## src/rtl/seq_multiplier.sv

```systemverilog
// Sequential unsigned shift-add multiplier: one partial-product step per clock,
// fixed WIDTH-cycle run time, product held between operations.
module seq_multiplier #(
  parameter int unsigned WIDTH = 32
) (
  input  logic                 clk_i,
  input  logic                 rst_n_i,
  input  logic                 start_i,
  input  logic [WIDTH-1:0]     a_i,
  input  logic [WIDTH-1:0]     b_i,
  output logic                 busy_o,
  output logic                 done_o,
  output logic [2*WIDTH-1:0]   product_o
);

  localparam int unsigned CNT_W  = $clog2(WIDTH + 1);
  localparam int unsigned PROD_W = 2 * WIDTH;

  typedef enum logic [1:0] {
    IDLE = 2'd0,
    RUN  = 2'd1,
    DONE = 2'd2
  } state_t;

  state_t              state;
  state_t              state_next;
  logic [CNT_W-1:0]    cnt;
  logic [CNT_W-1:0]    cnt_next;
  logic [WIDTH-1:0]    mcand;
  logic [WIDTH-1:0]    mcand_next;
  logic [WIDTH-1:0]    acc;
  logic [WIDTH-1:0]    acc_next;
  logic [WIDTH-1:0]    mq;
  logic [WIDTH-1:0]    mq_next;
  logic [PROD_W-1:0]   product_next;
  logic [WIDTH-1:0]    addend;
  logic [WIDTH:0]      sum;

  // Partial-product add; the carry becomes the MSB shifted into acc
  always_comb begin
    addend = mq[0] ? mcand : '0;
    sum    = {1'b0, acc} + {1'b0, addend};
  end

  // Next-state and datapath update
  always_comb begin
    state_next   = state;
    cnt_next     = cnt;
    mcand_next   = mcand;
    acc_next     = acc;
    mq_next      = mq;
    product_next = product_o;

    case (state)
      IDLE, DONE: begin
        if (start_i) begin
          state_next = RUN;
          mcand_next = a_i;
          mq_next    = b_i;
          acc_next   = '0;
          cnt_next   = '0;
        end else if (state == DONE) begin
          state_next = IDLE;
        end
      end
      RUN: begin
        acc_next = sum[WIDTH:1];
        mq_next  = {sum[0], mq[WIDTH-1:1]};
        cnt_next = cnt + CNT_W'(1);
        if (cnt == CNT_W'(WIDTH - 1)) begin
          state_next   = DONE;
          product_next = {acc_next, mq_next};
        end
      end
      default: begin
        state_next = IDLE;
      end
    endcase
  end

  // State, datapath and registered status outputs
  always_ff @(posedge clk_i or negedge rst_n_i) begin
    if (!rst_n_i) begin
      state     <= IDLE;
      cnt       <= '0;
      mcand     <= '0;
      acc       <= '0;
      mq        <= '0;
      product_o <= '0;
      busy_o    <= 1'b0;
      done_o    <= 1'b0;
    end else begin
      state     <= state_next;
      cnt       <= cnt_next;
      mcand     <= mcand_next;
      acc       <= acc_next;
      mq        <= mq_next;
      product_o <= product_next;
      busy_o    <= (state_next == RUN);
      done_o    <= (state_next == DONE);
    end
  end

endmodule

```

## config.mk

```make
export PLATFORM = asap7
export DESIGN_NAME = seq_multiplier
export DESIGN_NICKNAME = d
export VERILOG_FILES = /design/src/rtl/seq_multiplier.sv
export SDC_FILE = /design/constraint.sdc
export NUM_CORES = 1
export LEC_CHECK = 0
export BUFFER_PORTS_ARGS = -buffer_cell BUFx2_ASAP7_75t_R
export CAP_MARGIN = 20
export CORE_MARGIN = 1
export CORE_UTILIZATION = 55
export CORNER = BC
export CTS_BUF_LIST = BUFx8_ASAP7_75t_R
export DETAILED_ROUTE_END_ITERATION = 10
export HOLD_SLACK_MARGIN = 8.0
export PLACE_DENSITY_LB_ADDON = 0.05
export SKIP_LAST_GASP = 1
export SYNTH_ARGS = -nofsm -noshare
export SYNTH_HDL_FRONTEND = slang
export SYNTH_SLANG_ARGS = --single-unit
```

## constraint.sdc

```tcl
# times in ps, capacitances in fF
create_clock -name clk_i -period 466 [get_ports clk_i]
set_input_delay 93.2 -clock clk_i [delete_from_list [all_inputs] [get_ports clk_i]]
set_output_delay 93.2 -clock clk_i [all_outputs]
set_load 0.5 [all_outputs]
```

# == Word-level counts from Yosys, hierarchy flattened ==
# Index checks and enable logic that the tools add are counted.
# totals
wordCells,33
rom_bits,0
input_bits,67
mem_bits_rw,0
latchBits,0
reg_bits,170
n_memories,0
output_inout_bits,66
# op_classes
bitwise_logic,0
n_mul,0
n_shift,0
add_sub_neg,2
div,0
n_mux,11
n_reduce_logical,6
eq_ne,6
magnitude_cmp,0
# op_table
op,n
32-bit one-hot mux with 2 select lines,2
32-bit two-way mux,3
32-bit by 32-bit adder with 33-bit output,1
6-bit one-hot mux with 2 select lines,1
6-bit by 1-bit adder with 6-bit output (second input constant),1
6-bit by 5-bit == test with 1-bit output (second input constant),1
2-bit two-way mux,3
6-bit two-way mux,1
2-bit AND reduction,3
2-bit by 1-bit == test with 1-bit output (second input constant),2
2-bit == test (second input constant),2
2-bit one-hot mux with 2 select lines,1
2-bit zero test,1
2-bit inequality test (second input constant),1
2-bit nonzero test,1
2-bit OR reduction,1

# == Longest topological paths before layout ==
# Gate-level depths: netlist (run 1).
# logic_depth
word_depth,5
depth_mapped,16
depth_no_buf,11

# == Worst setup path before layout (run 1) ==
# Ideal clock, no wire load.
# synth_timing
path_type,register to register
from,reg mq[0]
to,reg acc[21]
path_stages_with_launch,17
n_path_buf,5
arrival_time_ps,410.6
synth_period_minus_slack_ps,425.5
slack_ps,40.5
required_ps,451.1
path_cell_list,DFFASRHQNx1 > BUFx3 > BUFx3 > BUFx2 > BUFx2 > BUFx3 > OR3x1 > FAx1 > INVx1 > AO21x1 > AO221x1 > AO32x1 > AO21x1 > AO21x1 > NAND2x1 > XNOR2x2 > AO32x1
# synth_between
elab_chain_cells,3
# synth_lines
element,line_no,rtl
start: declaration,33,logic [WIDTH-1:0] mq;
start signal: assignment,97,mq <= mq_next;
32-bit two-way mux,41,addend = mq[0] ? mcand : '0;
32-bit by 32-bit adder with 33-bit output,42,"sum = {1'b0, acc} + {1'b0, addend};"
32-bit one-hot mux with 2 select lines,54,case (state)
end signal: assignment,96,acc <= acc_next;
end: declaration,31,logic [WIDTH-1:0] acc;
# Every way passes these cells.
# A chain may end at the register's enable or synchronous reset.

# == Worst setup path in the final report (run 1) ==
# Same ends and word-level chain as after synthesis.

==> results.toml, run 1 <==
[cells_and_area]
stdcell_area_um2 = 179.8
area_growth_pct = 12.02
fin_util_pct = 63.15
final_nets = 1483
multi_input_area_um2 = 82.96
seq_area_um2 = 63.69
fill_cells = 1630
final_cells = 1551
drive_gt1_share_pct = 34.20
diodes = 0

[power]
leakage_nw = 94.24
ir_drop_uv = 6679
power_density_nw_per_um2 = 24070

[placement]
post-dp-hpwl_um = 2270
place.gp.congestion = 0.5924
dpl.cell_count = 1520
port_buffers = 132
dp_slack_ps = 115.8
place_area_um2 = 174.9

[clocking]
cts_sinks = 168
clk_pin_slew_ps = 15
post_cts.repair.setup_buffers = 0
cts-hold-fix-buffers = 0
cts-htree-levels = 4
post_cts_resize_count = 0
clk_latency_ps = 55
cts_tree = "done"
clock_path_buffers = 2
numCtsBuffers = 17
root_buffer = "BUFx8"

[grt]
grtUsageTotal_pct = 10.93
grt_pass1_wl_um = 5181
grt.overflow.total = 0
grt_pass1_vias = 10480
grt_max_degree = 71

[synth]
syn_area_per_cell_um2 = 0.1356
synth_area_leaders = "DFFASRHQNx1 (40%), XNOR2x2 (6.5%), OA21x2 (6.3%), AO21x1 (5.0%), NAND2x1 (3.9%)"
synth_seq_cells = 168
synthArstFlopShare_pct = 100.0
ys.flop_type = "DFFASRHQNx1"
synth_warnings = 1
synth_cell_types = 40
synth_area_um2 = 160.5
synth_cells = 1184
synth_top_area_share_pct = 39.67
yosysSeqAreaShare_pct = 39.67
yosysTopAreaCell = "DFFASRHQNx1"

[setup_path]
timing_worst_setup_path_type = "flop to flop"
critPathBufInv = 2
cp_slowest_cell = "DFFASRHQNx1"
critPathArrivalTime_ps = 382
crit_path_frequent_cell = "AO21x1"
setup.worst_path.start_class = "flop"
worstPathMaxFanout = 70
required_ps = 504
slowest_delay_ps = 51
cp_cell_sequence = "BUFx6f, OR2x2, FAx1, INVx1, AO21x1, AO221x1, AO32x1, AO21x1, AO21x1, NAND2x1, XNOR2x2, AO32x1"
end_kind = "flop"
cp_top_family = "compound AO/OA/AOI/OAI gates"

[sta]
max_slew_margin_pct = 43.78
slew_violations = 0
finalCritPeriodShare_pct = 73.82
min_period_ps = 344.0
max_freq_mhz = 2907
hold_viol = 0
setup_viol = 0
tns_ps = 0
tightest_slew_ps = 179.9
grt_setup_unrepaired = "no"
fin_ws_ps = 122.0
clock_skew_ps = 9.026

[drt]
antenna_left = 0
drt-vias-per-instance = 7.385
drt_iter0_drc = 289
vias = 11450
wl_um = 3258
drtPass1Iterations = 4
drc = 0
wire_per_inst_um = 2.101

[run_status]
outcome = "finished clean"

[die]
dieWidth_um = 19.08
start_util_pct = 56.37
boundaryPins = 133
core_area_um2 = 284.7
rows = 62
die_area_um2 = 364.2
die_h_um = 19.08

[job]
max_cap_viol_count = 0

[min_path]
hp-class = "flop to flop"
-- metal layers --
layer / vias up / GRT usage [%] / routed length, µm
M7: - / 0 / 0
M6: 0 / 0 / 0
M5: 0 / 2.606 / 91
M4: 97 / 3.407 / 285
M3: 612 / 22.21 / 1642
M2: 6437 / 25.34 / 1238
M1: 4308 / - / -
-- layout by cell type, fill, tap and decap left out, types with 20 or more instances in the layout --
cell,Yosys,routed
AND2x2,32,32
AND3x1,23,23
AO21x1,92,92
AO32x1,36,36
AOI21x1,36,36
BUFx2,78,131
DFFASRHQNx1,168,168
INVx1,140,140
NAND2x1,72,72
NOR2x1,64,64
OA21x2,99,99
OR2x2,55,55
OR3x1,41,41
OR4x1,34,33
OR5x1,20,20
TIEHIx1,1,168
XNOR2x2,65,65
-- state kept, by name, indices dropped and copies added (netlist names) --
| name | flops |
|---|---|
| cnt | 6 |
| mq | 32 |
| acc | 32 |
| state | 1 |
| done_o | 1 |
| mcand | 32 |
| product_o | 64 |
-- kinds of logic (layout without fill, tap and decap cells) --
kind of cell	after synthesis	count (layout)	share of synthesized area, %
fa+ha+maj	19	19	1.599
flops	168	168	39.67
other cells	1	168	0.02725
xor+xnor	74	74	7.466
compound gates	332	332	22.60
buf+inv	240	316	8.629
simple gates	350	350	20.01
-- cells in the mapped netlist, types with 14 or more instances --
master / instances
XNOR2x2: 65
INVx1: 140
BUFx2: 78
OAI22x1: 14
OR3x1: 41
OA21x2: 99
AO21x1: 92
OR2x2: 55
AND2x2: 32
NAND2x1: 72
MAJx2: 18
AO32x1: 36
OR5x1: 20
DFFASRHQNx1: 168
AOI21x1: 36
OR4x1: 34
OA211x2: 18
BUFx3: 20
AND3x1: 23
NOR2x1: 64
-- stage by stage --
step	hold slack, ps	total power [mW]
5_1_grt	42.60	4.480
3_3_place_gp	42.02	3.895
3_5_place_dp	42.27	3.915
2_1_floorplan	40.80	3.643
6_report	40.51	4.329
4_1_cts	41.68	4.328
-- path summary, 6_finish.rpt --
path                       startpoint       endpoint  slack (ps)  cells after the start
setup / recovery                mq[0]        acc[21]         122                     12
max in group asynchronous     rst_n_i  product_o[41]         328                      2
min in group asynchronous     rst_n_i         mq[13]          52                      1
hold / removal                  mq[5]          mq[4]          41                      1
hold reg to reg                 mq[5]          mq[4]          41                      1
setup reg to reg                mq[0]        acc[21]         122                     12
-- area by class of cell --
type                       instances  share of cell area (%)
tap                              124                   2.011
sequential                       168                   35.42
multi-input combinational        775                   46.14
inverter                         140                   3.414
tie                              168                   4.087
clock buffer                      18                   1.751
timing repair buffer             145                   6.187
clock inverter                    13                  0.9973
-- report_power, final --
group	switching, mW	internal (mW)
Sequential	0.379	0.936
Clock	0.220	0.193
Combinational	1.13	1.47
Total	1.73	2.60
-- worst reg2reg max path: stages (launching register included) --
cell and delay [ps]:
DFFASRHQNx1 51, BUFx6f 30, OR2x2 34, FAx1 23
INVx1 18, AO21x1 18, AO221x1 28, AO32x1 31
AO21x1 22, AO21x1 22, NAND2x1 17, XNOR2x2 24
AO32x1 18
Note: power is estimated with default switching activity, not from simulation.
==> inputs of run 2 (changes only) <==
- ABC_AREA: unset -> 1
- clock period: 466 -> 320 ps (I/O delays scaled with it)
==> results.toml, run 2 <==
[cells_and_area]
top_register = "product_o"
largest_reg_flops = 64
area_growth_pct = 14.97
final_nets = 1599
drive_gt1_share_pct = 19.75
stdcell_area_um2 = 187.1
layout_common_cells = "INVx1 (214), NOR2x1 (205), DFFASRHQNx1 (168), TIEHIx1 (168), BUFx2 (131)"
diodes = 0
fill_cells = 1714
final_common_cell = "INVx1"
fin_util_pct = 64.06

[die]
core_area_um2 = 292.1
start_util_pct = 55.72
die_area_um2 = 368.7
die_h_um = 19.20
dieWidth_um = 19.20
boundaryPins = 133
rows = 63

[drt]
antenna_left = 0
wire_per_inst_um = 1.928
vias = 11100
drt-vias-per-instance = 6.646
drt_iter0_drc = 244
wl_um = 3220
drc = 0
route.m4.wl_um = 286
drtPass1Iterations = 4
wl_m2_um = 1218
wl_m3_um = 1628

[synth]
synth_top_area_share_pct = 39.13
synthArstFlopShare_pct = 100.0
synthSimpleGateAreaFrac_pct = 22.56
synth_cell_types = 28
synth_common_cells = "INVx1 (214), NOR2x1 (205), DFFASRHQNx1 (168)"
synth_comb_area_leader = "compound AO/OA/AOI/OAI gates"
synth_compound_area_share_pct = 22.87
synthAdderAreaFrac_pct = 0.1254
synth_xor_area_share_pct = 7.096
synth_area_um2 = 162.7
synth_area_leaders = "DFFASRHQNx1 (39%), NOR2x1 (11%), XOR2x2 (7.1%), AOI21x1 (7.0%), NAND2x1 (6.6%)"
yosysSeqAreaShare_pct = 39.13
yosysTopAreaCell = "DFFASRHQNx1"
ys.flop_type = "DFFASRHQNx1"
synth.most_common_cell = "INVx1"
synth_seq_cells = 168
synth_warnings = 1
synth_cells = 1240
syn_area_per_cell_um2 = 0.1312

[clocking]
root_buffer = "BUFx8"
numCtsBuffers = 17
post_cts_resize_count = 0
cts_sinks = 168
post_cts.repair.setup_buffers = 0
cts-hold-fix-buffers = 0
clock_path_buffers = 2
clk_pin_slew_ps = 16
cts_tree = "done"
clk_latency_ps = 51
cts-htree-levels = 4

[setup_path]
r2r_cells = 12
r2r-start = "mq[0]"
required_ps = 362
r2r-end = "product_o[57]"
critPathArrivalTime_ps = 345
timing_worst_setup_path_type = "flop to flop"
end_kind = "flop"
setup.worst_path.start_class = "flop"
worstPathMaxFanout = 14
rrSetupSlack_ps = 17

[placement]
place.gp.congestion = 0.5842
port_buffers = 132
dp_slack_ps = 27.64
post-dp-hpwl_um = 2473
place_area_um2 = 182.1

[sta]
hold_viol = 0
setup_viol = 0
tightest_slew_ps = 133.0
grt_setup_unrepaired = "no"
clock_skew_ps = 4.878
max_slew_margin_pct = 58.43
tns_ps = 0
min_period_ps = 302.7
finalCritPeriodShare_pct = 94.60
slew_violations = 0
max_freq_mhz = 3303
fin_ws_ps = 17.28

[run_status]
outcome = "finished clean"

[grt]
grt_max_degree = 67
grtUsageTotal_pct = 10.94
grt.overflow.total = 0
grt_pass1_vias = 10550
grt_pass1_wl_um = 5188

[power]
ir_drop_uv = 12000
power_density_nw_per_um2 = 32270
leakage_nw = 94.15

[min_path]
hp-class = "input port to asynchronous set/reset pin"

[job]
max_cap_viol_count = 0
-- run 2: area by class of cell --
class | count | area, µm² | share of cell area (%)
clock buffers | 20 | 3.499 | 1.870
clock inverters | 12 | 1.502 | 0.8026
inverters | 218 | 9.594 | 5.127
multi-input cells | 809 | 85.80 | 45.86
flip-flops and latches | 168 | 63.69 | 34.04
well taps | 126 | 3.674 | 1.964
tie cells | 168 | 7.348 | 3.927
repair buffers | 149 | 12.00 | 6.413
-- run 2: routing by layer --
| layer | vias up | global-route usage, % | share of wire [%] |
|---|---|---|---|
| M4 | 81 | 2.253 | 8.9 |
| M5 | 0 | 2.668 | 2.7 |
| M6 | 0 | 0 | 0 |
| M3 | 533 | 23.12 | 51 |
| M1 | 4324 | - | - |
| M2 | 6160 | 25.38 | 38 |
| M7 | - | 0 | 0 |
-- run 2: cells by family (layout without fill, tap and decap cells) --
logic type / after synthesis / count (layout)
simple gates: 395 / 395
buf+inv: 262 / 399
xor+xnor: 72 / 72
compound gates: 341 / 341
other cells: 1 / 168
fa+ha+maj: 1 / 1
flops: 168 / 168
-- run 2: where the power goes --
group / internal (mW) / leakage, nW / switching [mW]
combinational: 1.63 / 71.5 / 2.22
sequential: 1.30 / 18.8 / 0.259
clock: 0.306 / 3.85 / 0.319
total: 3.24 / 94.2 / 2.80
-- run 2: worst max path at each step --
stage | cells after the start | from | slack, ps | to
after floorplan | 13 | mq[0] | 40 | acc[15]
after global placement | 12 | mq[0] | 30 | product_o[57]
after detailed placement | 12 | mq[0] | 28 | product_o[57]
after CTS | 12 | mq[0] | 24 | product_o[57]
after global routing | 12 | mq[0] | 12 | product_o[57]
final | 12 | mq[0] | 17 | product_o[57]
-- run 2: critical path, cell delays in order, from the launching register on --
cell         delay (ps)
DFFASRHQNx1          51
BUFx3                28
NOR2x1               29
XOR2x2               36
NOR2x1               16
NAND2x1              26
NOR2x1               21
NAND2x1              19
INVx1                11
OAI21x1              10
NAND3x1              10
NAND2x1              15
AOI21x1               9
-- run 2: stage by stage --
stage,total power [mW],hold slack [ps],cells
after detailed placement,5.430,43.63,1638
final,6.038,22.84,1670
after CTS,6.055,22.65,1670
after global placement,5.393,43.70,1638
after global routing,6.263,21.87,1670
after floorplan,4.932,42.03,1407
